===== src/rtl/i2c_target.sv =====
// I2C register-map target: oversampled SCL/SDA, open-drain SDA drive,
// write strobe per received data byte and a pointer-addressed read port.
module i2c_target #(
  parameter logic [6:0] DEVICE = 7'h39
) (
  input  logic       clk,
  input  logic       reset,
  input  logic       scl_i,
  input  logic       sda_i,
  output logic       sda_oe,
  output logic       wr_valid,
  output logic [7:0] wr_addr,
  output logic [7:0] wr_data,
  output logic [7:0] rd_addr,
  input  logic [7:0] rd_data,
  output logic       busy
);

  localparam logic [2:0] ST_IDLE = 3'd0;
  localparam logic [2:0] ST_DEV  = 3'd1;
  localparam logic [2:0] ST_REG  = 3'd2;
  localparam logic [2:0] ST_WR   = 3'd3;
  localparam logic [2:0] ST_RD   = 3'd4;

  logic [1:0] scl_sync_reg, sda_sync_reg;
  logic       scl_prev_reg, sda_prev_reg;
  logic       s_scl, s_sda;
  logic       scl_rise, scl_fall, start_det, stop_det;

  logic [2:0] state_reg;
  logic [3:0] bit_cnt_reg;
  logic [7:0] shift_reg;
  logic [7:0] ptr_reg;
  logic       ack_pend_reg;
  logic       rw_reg;
  logic [7:0] byte_in;

  // Synchronizers idle high so that reset release never looks like a START
  always_ff @(posedge clk) begin
    if (reset) begin
      scl_sync_reg <= 2'b11;
      sda_sync_reg <= 2'b11;
      scl_prev_reg <= 1'b1;
      sda_prev_reg <= 1'b1;
    end else begin
      scl_sync_reg <= {scl_sync_reg[0], scl_i};
      sda_sync_reg <= {sda_sync_reg[0], sda_i};
      scl_prev_reg <= scl_sync_reg[1];
      sda_prev_reg <= sda_sync_reg[1];
    end
  end

  assign s_scl     = scl_sync_reg[1];
  assign s_sda     = sda_sync_reg[1];
  assign scl_rise  = s_scl & ~scl_prev_reg;
  assign scl_fall  = ~s_scl & scl_prev_reg;
  assign start_det = s_scl & scl_prev_reg & sda_prev_reg & ~s_sda;
  assign stop_det  = s_scl & scl_prev_reg & ~sda_prev_reg & s_sda;
  assign byte_in   = {shift_reg[6:0], s_sda};
  assign rd_addr   = ptr_reg;

  always_ff @(posedge clk) begin
    if (reset) begin
      state_reg    <= ST_IDLE;
      bit_cnt_reg  <= 4'd0;
      shift_reg    <= 8'h00;
      ptr_reg      <= 8'h00;
      ack_pend_reg <= 1'b0;
      rw_reg       <= 1'b0;
      sda_oe       <= 1'b0;
      wr_valid     <= 1'b0;
      wr_addr      <= 8'h00;
      wr_data      <= 8'h00;
      busy         <= 1'b0;
    end else begin
      wr_valid <= 1'b0;
      if (start_det || stop_det) begin
        state_reg    <= start_det ? ST_DEV : ST_IDLE;
        bit_cnt_reg  <= 4'd0;
        ack_pend_reg <= 1'b0;
        busy         <= 1'b0;
        sda_oe       <= 1'b0;
      end else if (state_reg != ST_IDLE) begin
        if (scl_rise) begin
          if (bit_cnt_reg != 4'd8) begin
            bit_cnt_reg <= bit_cnt_reg + 4'd1;
            if (state_reg != ST_RD)
              shift_reg <= byte_in;
          end
          // 8th rising edge: a full byte has arrived from the master
          if (bit_cnt_reg == 4'd7) begin
            case (state_reg)
              ST_DEV: begin
                ack_pend_reg <= (byte_in[7:1] == DEVICE);
                busy         <= (byte_in[7:1] == DEVICE);
                rw_reg       <= byte_in[0];
              end
              ST_REG: begin
                ptr_reg      <= byte_in;
                ack_pend_reg <= 1'b1;
              end
              ST_WR: begin
                wr_valid     <= 1'b1;
                wr_addr      <= ptr_reg;
                wr_data      <= byte_in;
                ptr_reg      <= ptr_reg + 8'd1;
                ack_pend_reg <= 1'b1;
              end
              default: ;
            endcase
          end
          // 9th rising edge: ACK slot closes
          if (bit_cnt_reg == 4'd8) begin
            bit_cnt_reg  <= 4'd0;
            ack_pend_reg <= 1'b0;
            case (state_reg)
              ST_DEV:  state_reg <= ack_pend_reg ? (rw_reg ? ST_RD : ST_REG) : ST_IDLE;
              ST_REG:  state_reg <= ST_WR;
              ST_RD: begin
                ptr_reg <= ptr_reg + 8'd1;
                if (s_sda) begin
                  state_reg <= ST_IDLE;
                  busy      <= 1'b0;
                end
              end
              default: ;
            endcase
          end
        end else if (scl_fall) begin
          if (state_reg == ST_RD) begin
            if (bit_cnt_reg == 4'd0) begin
              shift_reg <= rd_data;
              sda_oe    <= ~rd_data[7];
            end else if (bit_cnt_reg == 4'd8) begin
              sda_oe <= 1'b0;
            end else begin
              shift_reg <= {shift_reg[6:0], 1'b0};
              sda_oe    <= ~shift_reg[6];
            end
          end else begin
            sda_oe <= (bit_cnt_reg == 4'd8) && ack_pend_reg;
          end
        end
      end
    end
  end

endmodule


===== config.mk =====
export PLATFORM = ihp-sg13g2
export DESIGN_NAME = i2c_target
export DESIGN_NICKNAME = d
export VERILOG_FILES = /design/src/rtl/i2c_target.sv
export SDC_FILE = /design/constraint.sdc
export NUM_CORES = 1
export LEC_CHECK = 0
export ABC_AREA = 0
export BUFFER_PORTS_ARGS = -buffer_cell sg13g2_buf_1
export CAP_MARGIN = 30
export CORE_MARGIN = 20
export CORE_UTILIZATION = 58
export CTS_CLUSTER_DIAMETER = 100
export DETAILED_ROUTE_END_ITERATION = 6
export GPL_TIMING_DRIVEN = 0
export PLACE_DENSITY = 0.78
export SYNTH_ARGS = -nofsm -noshare
export SYNTH_HDL_FRONTEND = slang
export SYNTH_SLANG_ARGS = --single-unit

===== constraint.sdc =====
create_clock -name clk -period 1.5 [get_ports clk]
set_input_delay 0.225 -clock clk [delete_from_list [all_inputs] [get_ports clk]]
set_output_delay 0.225 -clock clk [all_outputs]
set_load 0.01 [all_outputs]

==> run summary, run 1 <==
Worst clock skew on the final layout = 0.008428 ns
Worst slew margin = 0.7932
Clock Pin Slew Worst Setup and Hold Paths = 0.05 ns
Clock buffer depth = 2
Static Leakage = 155.5 nW
Netlist Area Pre-Place = 5049 sq um
Maximum achievable frequency = 0.6922 GHz
Overall power of the completed layout = 2.378 mW
Combinational share of power = 0.037
Count of mapped cells out of synthesis = 310
Power per cell area = 393.5 nW/um^2
Cell at the root of the clock tree = buf_4
Pins over their fanout limit = 0
Final Hold Violating Endpoints = 0
Final antenna-violating net count = 0
Crit path time final = 1.445 ns
Fillers = 385
Worst endpoint data arrival time = 1.56 ns
Number of placed instances, taps included = 413
Total track usage = 0.07987
Number of violations reported at the end of detailed-routing iteration 0 = 141
Final weighted congestion in routability-driven placement = 0.5004
Tap cells = 0
GRT Metal4 Usage = 0.002140
Startpoint of the lowest-slack hold path = scl_i
Sequential element share of the synthesized area = 0.4754
Reg area = 2400 sq um
Status = finished clean
Clock latency on the worst-skew pair = 0.24 ns
Final worst setup slack = 0.05538 ns
Wire length of the first global-routing pass = 15.75 mm
Wirelength per Cell = 23.25 um
Detailed Route WL = 10.09 mm
Area enclosed by the die boundary = 17770 sq um
Vias after detailed routing = 2499
Critical path's largest stage delay = 0.23 ns
Area used by multi-input combinational logic = 2380 sq um
Vias in the first global route = 2555
Worst slack on hold paths = 0.1534 ns
Largest net degree at the start of global routing = 9
Cell with the biggest individual delay on the critical path = and4_1
Number of hold buffers added after CTS = 0
Area delta synth->final = 19.69%
Floorplan row count = 23
Worst Path Max Fanout = 8
Final Instance Count excl. Fillers = 434
Total grt overflow = 0
Detail Route Metal3 WL = 4.609 mm
Most Crowded Layer GR = Metal2
TritonCTS clock tree = done
Via density per instance = 5.758
Inserted Diodes = 0
Post-route cell area = 6044 sq um
Warnings, synthesis = 1
Kind of path behind the tightest hold check = input pin to register
Initial antenna violation count = 0
Kind of end point of the critical path = register
Worst-Margin Slew = 0.5185 ns
CTS buffer count = 9
Net switching power = 0.3605 mW
Distinct cells, synth = 34
Flip-flop cell with the highest count after synthesis = dfrbpq_1
Detailed Place HPWL = 7.660 mm
Horizontal die dimension = 133.3 um
Beginning of the worst register-to-register path = scl_sync_reg[1]$_SDFF_PP1_
Internal power summed over all cells = 2.018 mW
Utilization after layout = 0.7465
Vertical extent of the die = 133.3 um
Total of max-cap violations = 0
Effective utilization at floorplan = 0.6237
WL Metal2 = 5.081 mm
Post-Synthesis Mean Instance Area = 16.29 sq um
Share of post-route cells with drive strength above 1 = 0.1244
List of cells traversed by the critical path = nor2b_1 > buf_1 > buf_2 > nor2b_1 > buf_1 > buf_2 > and4_1 > a22oi_1 > nand2_1
Placed Area = 5797 sq um
Startpoint Class = register
Fraction of post-synthesis cell area in the top cell type by area = 0.4754
Count of state elements after synthesis = 49
Relative contribution of sequential cells to total power = 0.739
Number of slew-limit violations in the final report = 0
Cell type with the largest total area after synthesis = dfrbpq_1
VDD IR max = 4.936 mV
Metal2 usage in global routing = 0.1988
Clock Sink Count = 49
1st-pass router iterations = 4
Class of the most critical setup path = register to register
Switching share of power = 0.1516
Portion of the clock cycle consumed by the worst path in the final layout = 0.9631
Core region area = 8096 sq um
Setup violation total in the final timing report = 0
Nets = 441
Clock power share = 0.224
Metal4 WL = 397 um
Data required, critical path = 1.62 ns
Number of port buffers = 38
Post-place setup slack = -0.1675 ns
Metal3 Track Usage GR = 0.1278
Leading cell types by total area after synthesis = dfrbpq_1 48%, nand2_1 6.0%, a21oi_1 5.2%, mux2_1 4.3%, a21oi_2 3.2%
Crit. Startpoint = scl_sync_reg[1]$_SDFF_PP1_
CTS H-tree lvls = 3
Total negative setup slack = 0 ns
Total DRC errors in the routed layout = 0
Number of ports placed on the die boundary = 39
-- cells in the mapped netlist (all sizes together), types with 8 or more instances --
| cell type | instances |
|---|---|
| nand2 | 52 |
| dfrbpq | 49 |
| a21oi | 40 |
| buf | 19 |
| mux2 | 15 |
| nand2b | 14 |
| nor2 | 14 |
| nand3 | 11 |
| nor2b | 11 |
| nor3 | 11 |
| inv | 10 |
| o21ai | 10 |
| nor4 | 9 |
| and2 | 8 |
-- cell usage in the layout, fill, tap and decap left out --
master / count
a21o_1: 3
a21oi_1: 28
a21oi_2: 12
a221oi_1: 3
a22oi_1: 7
and2_1: 8
and3_1: 1
and4_1: 3
buf_1: 66
buf_16: 1
buf_2: 6
buf_4: 13
buf_8: 2
dfrbpq_1: 49
inv_1: 17
mux2_1: 12
mux2_2: 3
nand2_1: 42
nand2_2: 10
nand2b_1: 14
nand3_1: 11
nand3b_1: 1
nand4_1: 6
nor2_1: 13
nor2_2: 1
nor2b_1: 11
nor3_1: 7
nor3_2: 4
nor4_1: 8
nor4_2: 1
o21ai_1: 10
or2_1: 7
or3_1: 1
or4_2: 1
tiehi: 49
xor2_1: 3
-- repair_timing --
item / in CTS / in global routing
gates resized for setup: 4 / 6
pin swaps: 1 / 2
setup buffers: 3 / 2
endpoints found under the setup margin: 18 / 21
-- power groups by stage --
stage               Sequential (mW)  Clock [mW]  Combinational, mW
floorplan                      1.78           0             0.0575
global placement               1.78           0             0.0770
detailed placement             1.78           0             0.0840
CTS                            1.76       0.552             0.0844
global route                   1.75       0.592             0.0984
finish                         1.76       0.532             0.0885
-- worst paths after layout --
path                           endpoint  slack, ns  cells after the start
max             rd_addr[7]$_SDFFE_PP0P_       0.06                      9
min          scl_sync_reg[0]$_SDFF_PP1_       0.15                      2
max reg2reg     rd_addr[7]$_SDFFE_PP0P_       0.06                      9
min reg2reg  scl_sync_reg[1]$_SDFF_PP1_       0.29                      1
-- critical path, delay by kind of cell, from the launching register on --
family,cells,cell delay [ns]
flops,1,0.20
simple gates,4,0.51
compound gates,1,0.09
buf+inv,4,0.54
-- layout make-up --
type,count,share of cell area
multi-input cells,231,0.3939
clock inverters,7,0.006304
clock buffers,9,0.02162
tie cells,49,0.05884
repair buffers,60,0.07625
inverters,10,0.009006
flip-flops and latches,49,0.3972
plain buffers,19,0.03693
-- routing by layer --
layer	vias up	share of wire
Metal3	82	0.46
Metal4	0	0.039
Metal1	1304	-
Metal2	1113	0.50
Metal5	-	0
-- cell families after synthesis --
group / count (synthesis) / share of synthesized area
AO/OA/AOI/OAI: 63 / 0.1329
XOR/XNOR: 3 / 0.008624
buffers and inverters: 29 / 0.05498
flip-flops: 49 / 0.4754
multiplexers: 15 / 0.05498
other: 1 / 0.001437
AND/OR/NAND/NOR: 150 / 0.2717
Power figures use the tool's default switching activity.
==> inputs of run 2 (changes only) <==
Settings changed: CTS_BUF_LIST from default to sg13g2_buf_16.
==> run summary, run 2 (synthesis gave the netlist of run 1 again) <==
Status = finished clean
Placed Area = 5797 sq um
Data required, critical path = 1.54 ns
VDD IR max = 5.220 mV
Post-route cell area = 6330 sq um
Number of placed instances, taps included = 413
Worst setup slack for register-to-register paths = 0.03 ns
Horizontal die dimension = 133.3 um
Setup violation total in the final timing report = 0
Share of post-route cells with drive strength above 1 = 0.1264
Worst slew margin = 0.7925
Final Instance Count excl. Fillers = 435
Last element of the critical path = rd_addr[1]$_SDFFE_PP0P_
Area enclosed by the die boundary = 17770 sq um
Count of cells along the worst register-to-register path = 10
Crit. Startpoint = scl_sync_reg[1]$_SDFF_PP1_
Clock latency on the worst-skew pair = 0.16 ns
Final antenna-violating net count = 0
Startpoint Class = register
Class of the most critical setup path = register to register
Inserted Diodes = 0
Cell with the biggest individual delay on the critical path = dfrbpq_1
Worst Path Max Fanout = 8
CTS buffer count = 9
Worst-Margin Slew = 0.5203 ns
Number of port buffers = 38
End of the worst register-to-register path = rd_addr[1]$_SDFFE_PP0P_
Kind of path behind the tightest hold check = input pin to register
Total grt overflow = 0
Final Hold Violating Endpoints = 0
Initial antenna violation count = 0
Total track usage = 0.08051
Beginning of the worst register-to-register path = scl_sync_reg[1]$_SDFF_PP1_
Clock Pin Slew Worst Setup and Hold Paths = 0.02 ns
Switching share of power = 0.1494
Cell at the root of the clock tree = buf_16
CTS H-tree lvls = 3
Worst clock skew on the final layout = 0.002699 ns
Clock buffer depth = 2
Vias after detailed routing = 2509
Total of max-cap violations = 0
Crit path time final = 1.470 ns
Largest net degree at the start of global routing = 9
Number of hold buffers added after CTS = 0
Detail Route Metal3 WL = 4.626 mm
Combinational share of power = 0.028
Via density per instance = 5.768
Maximum achievable frequency = 0.6804 GHz
Most common cell after layout, fill and taps aside = buf_1
Detailed Route WL = 10.30 mm
Net switching power = 0.4706 mW
Overall power of the completed layout = 3.151 mW
Clock Sink Count = 49
Pins over their fanout limit = 0
Vertical extent of the die = 133.3 um
Clock power share = 0.410
Relative contribution of sequential cells to total power = 0.561
Area delta synth->final = 25.37%
Utilization after layout = 0.7819
TritonCTS clock tree = done
Detailed Place HPWL = 7.660 mm
Highest-count cells in the layout ignoring fill and taps = 66 x buf_1, 49 x dfrbpq_1, 49 x tiehi
Wire length of the first global-routing pass = 15.95 mm
Critical path's largest stage delay = 0.19 ns
WL Metal2 = 5.321 mm
Portion of the clock cycle consumed by the worst path in the final layout = 0.9798
Number of ports placed on the die boundary = 39
Wirelength per Cell = 23.68 um
Number of violations reported at the end of detailed-routing iteration 0 = 139
Tap cells = 0
Core region area = 8096 sq um
Effective utilization at floorplan = 0.6237
Total DRC errors in the routed layout = 0
1st-pass router iterations = 4
Kind of end point of the critical path = register
Vias in the first global route = 2569
Nets = 442
Metal4 WL = 351 um
Floorplan row count = 23
Number of slew-limit violations in the final report = 0
Final weighted congestion in routability-driven placement = 0.5004
Top layer in use = Metal4
Static Leakage = 148.5 nW
Worst endpoint data arrival time = 1.51 ns
Power per cell area = 497.8 nW/um^2
Internal power summed over all cells = 2.680 mW
List of cells traversed by the critical path = nor2b_1 > buf_1 > buf_2 > nor2b_1 > buf_1 > buf_2 > o21ai_1 > buf_1 > o21ai_1 > o21ai_1
==> run 2: changes by cell type in the layout (fill, tap and decap cells not counted), sizes merged <==
cell  delta
buf      +1
==> run 2: worst min path at each step <==
stage | startpoint | end | slack (ns) | depth (start not counted)
2_1_floorplan | scl_sync_reg[0]$_SDFF_PP1_ | scl_sync_reg[1]$_SDFF_PP1_ | 0.27 | 1
3_3_place_gp | scl_sync_reg[0]$_SDFF_PP1_ | scl_sync_reg[1]$_SDFF_PP1_ | 0.27 | 1
3_5_place_dp | scl_sync_reg[0]$_SDFF_PP1_ | scl_sync_reg[1]$_SDFF_PP1_ | 0.27 | 1
4_1_cts | sda_i | sda_sync_reg[0]$_SDFF_PP1_ | 0.22 | 2
5_1_grt | scl_i | scl_sync_reg[0]$_SDFF_PP1_ | 0.22 | 2
6_report | sda_i | sda_sync_reg[0]$_SDFF_PP1_ | 0.23 | 2
==> run 2: power groups by stage <==
stage               Clock (mW)  Combinational, mW  Sequential, mW
floorplan                    0             0.0575            1.78
global placement             0             0.0770            1.78
detailed placement           0             0.0840            1.78
finish                    1.29             0.0896            1.77
CTS                       1.31             0.0847            1.77
global route              1.35              0.100            1.77
==> run 2: area by class of cell <==
class | count | area, sq um
Clock inverter | 7 | 38.10
Inverter | 10 | 54.43
Clock buffer | 9 | 408.2
Sequential cell | 49 | 2400
Multi-Input combinational cell | 231 | 2380
Timing Repair Buffer | 61 | 469.9
Buffer | 19 | 223.2
Tie cell | 49 | 355.6
Fill cell | 353 | 1765
==> run 2: metrics by stage <==
step / setup slack, ns / setup TNS (ns) / hold WS (ns)
floorplan: 0.2804 / 0 / 0.2665
detailed placement: -0.1675 / -2.006 / 0.2704
global route: -0.03737 / -0.1521 / 0.2205
CTS: 0.02751 / 0 / 0.2181
finish: 0.03032 / 0 / 0.2263
global placement: 0.08665 / 0 / 0.2694
==> run 2: worst max-delay path: cells and delay by family, from the launching register on <==
kind,cells,cell delay [ns]
buffers and inverters,5,0.65
AOI/OAI and AO/OA,3,0.27
and+or+nand+nor,2,0.23
DFF,1,0.19
==> run 2: repair_timing <==
item | 4_1_cts | 5_1_grt
pin swaps | 1 | 2
setup endpoints to repair | 16 | 26
setup buffers | 3 | 3
resized for setup | 4 | 7
==> run 2: per-layer routing <==
metal   vias to the layer above  global-route usage
Metal1                     1311                   -
Metal2                     1138              0.2009
Metal4                        0            0.002408
Metal3                       60              0.1282
Metal5                        -                   0
==> inputs of run 3 (changes only) <==
Settings changed: PLACE_DENSITY 0.78 to 0.92.
==> run summary, run 3 (synthesis gave the netlist of run 1 again) <==
Switching share of power = 0.1480
TritonCTS clock tree = done
Horizontal die dimension = 133.3 um
1st-pass router iterations = 4
Total grt overflow = 0
Class of the most critical setup path = register to register
Most common cell after layout, fill and taps aside = buf_1
Worst endpoint data arrival time = 1.51 ns
Final worst setup slack = 0.03056 ns
Largest net degree at the start of global routing = 9
Total of max-cap violations = 0
Total DRC errors in the routed layout = 0
Wire length of the first global-routing pass = 15.98 mm
Detailed Route WL = 10.39 mm
Pins over their fanout limit = 0
Area enclosed by the die boundary = 17770 sq um
Most frequent cell on the critical path = o21ai_1
Number of slew-limit violations in the final report = 0
Vias in the first global route = 2548
Tap cells = 0
Combinational share of power = 0.029
Clock power share = 0.409
Clock latency on the worst-skew pair = 0.16 ns
Floorplan row count = 23
Clock Sink Count = 49
Cell with the biggest individual delay on the critical path = dfrbpq_1
Clock buffer depth = 2
Internal power summed over all cells = 2.681 mW
Power per cell area = 495.6 nW/um^2
Core region area = 8096 sq um
Effective utilization at floorplan = 0.6237
CTS buffer count = 9
Static Leakage = 155.5 nW
Final Instance Count excl. Fillers = 434
Vertical extent of the die = 133.3 um
Post-place setup slack = -0.1594 ns
Worst slew margin = 0.7936
Post-route cell area = 6349 sq um
Cell at the root of the clock tree = buf_16
VDD IR max = 6.124 mV
Number of ports placed on the die boundary = 39
Overall power of the completed layout = 3.147 mW
Clock Pin Slew Worst Setup and Hold Paths = 0.02 ns
Highest-count cells in the layout ignoring fill and taps = 64 x buf_1, 49 x dfrbpq_1, 49 x tiehi
Portion of the clock cycle consumed by the worst path in the final layout = 0.9796
Detailed Place HPWL = 7.699 mm
Nets = 441
Via density per instance = 5.982
Status = finished clean
Crit path time final = 1.469 ns
Inserted Diodes = 0
Maximum achievable frequency = 0.6805 GHz
Final antenna-violating net count = 0
Relative contribution of sequential cells to total power = 0.563
Data required, critical path = 1.54 ns
Critical path's largest stage delay = 0.19 ns
Net switching power = 0.4658 mW
Startpoint Class = register
Final weighted congestion in routability-driven placement = 0.4936
Area delta synth->final = 25.73%
Setup violation total in the final timing report = 0
List of cells traversed by the critical path = nor2b_1 > buf_2 > buf_4 > nor2b_1 > buf_1 > buf_2 > o21ai_1 > buf_4 > o21ai_1 > o21ai_1
Worst Path Max Fanout = 8
Vias after detailed routing = 2596
Number of placed instances, taps included = 413
Initial antenna violation count = 0
Number of violations reported at the end of detailed-routing iteration 0 = 151
Worst-Margin Slew = 0.5176 ns
Kind of end point of the critical path = register
Share of post-route cells with drive strength above 1 = 0.1313
Kind of path behind the tightest hold check = input pin to register
Total track usage = 0.08022
Placed Area = 5797 sq um
Number of port buffers = 38
Worst clock skew on the final layout = 0.002204 ns
Final Hold Violating Endpoints = 0
CTS H-tree lvls = 3
Wirelength per Cell = 23.93 um
==> run 3: changes by cell type in the layout (fill, tap and decap cells not counted) <==
cell,previous run,this run
buf_4,4,7
nor3_1,7,6
buf_2,7,5
buf_1,66,64
nor3_2,4,5
==> run 3: per-stage QoR <==
step | setup TNS (ns) | hold slack (ns) | utilization
floorplan | 0 | 0.2665 | -
global placement | 0 | 0.2700 | 0.7008
detailed placement | -1.910 | 0.2808 | 0.7160
CTS | 0 | 0.2280 | 0.7761
global route | -0.06213 | 0.2297 | 0.7842
finish | 0 | 0.2341 | 0.7842
==> run 3: final timing paths <==
kind                           endpoint  slack, ns                  startpoint  cells past startpoint
min          sda_sync_reg[0]$_SDFF_PP1_       0.23                       sda_i                      2
max reg2reg     rd_addr[1]$_SDFFE_PP0P_       0.03  scl_sync_reg[1]$_SDFF_PP1_                     10
max             rd_addr[1]$_SDFFE_PP0P_       0.03  scl_sync_reg[1]$_SDFF_PP1_                     10
min reg2reg  sda_sync_reg[1]$_SDFF_PP1_       0.29  sda_sync_reg[0]$_SDFF_PP1_                      1
==> run 3: layer usage <==
layer   global-route usage  part of all wire  vias to the layer above  wire length [um]
Metal1                   -                 -                     1312                 -
Metal2              0.2121              0.52                     1152              5386
Metal3              0.1201              0.42                      132              4378
Metal4           0.0005350             0.060                        0               621
Metal5                   0                 0                        -                 0
==> run 3: what timing repair did <==
item	in CTS	in global routing
hold buffers	0	0
resized for setup	5	10
cloned	0	0
setup buffers	3	2
pin swaps	1	1
setup endpoints to repair	21	25
==> run 3: critical path: cells and delay by family (launching register included) <==
family	cells	cell delay (ns)
buffers and inverters	5	0.64
AO/OA/AOI/OAI	3	0.27
AND/OR/NAND/NOR	2	0.26
flip-flops	1	0.19
==> run 3: layout make-up <==
cell class / instances / area [sq um]
sequential: 49 / 2400
inverter: 10 / 54.43
clock buffer: 9 / 408.2
tie: 49 / 355.6
fill: 311 / 1747
buffer: 19 / 225.0
clock inverter: 7 / 38.10
multi-input combinational: 231 / 2388
timing repair buffer: 60 / 479.0
==> run 3: power by group through the flow <==
stage               Sequential [mW]  Combinational, mW  Clock (mW)
floorplan                      1.78             0.0575           0
global placement               1.78             0.0757           0
detailed placement             1.78             0.0851           0
CTS                            1.77             0.0864        1.30
global route                   1.77              0.101        1.34
finish                         1.77             0.0912        1.29
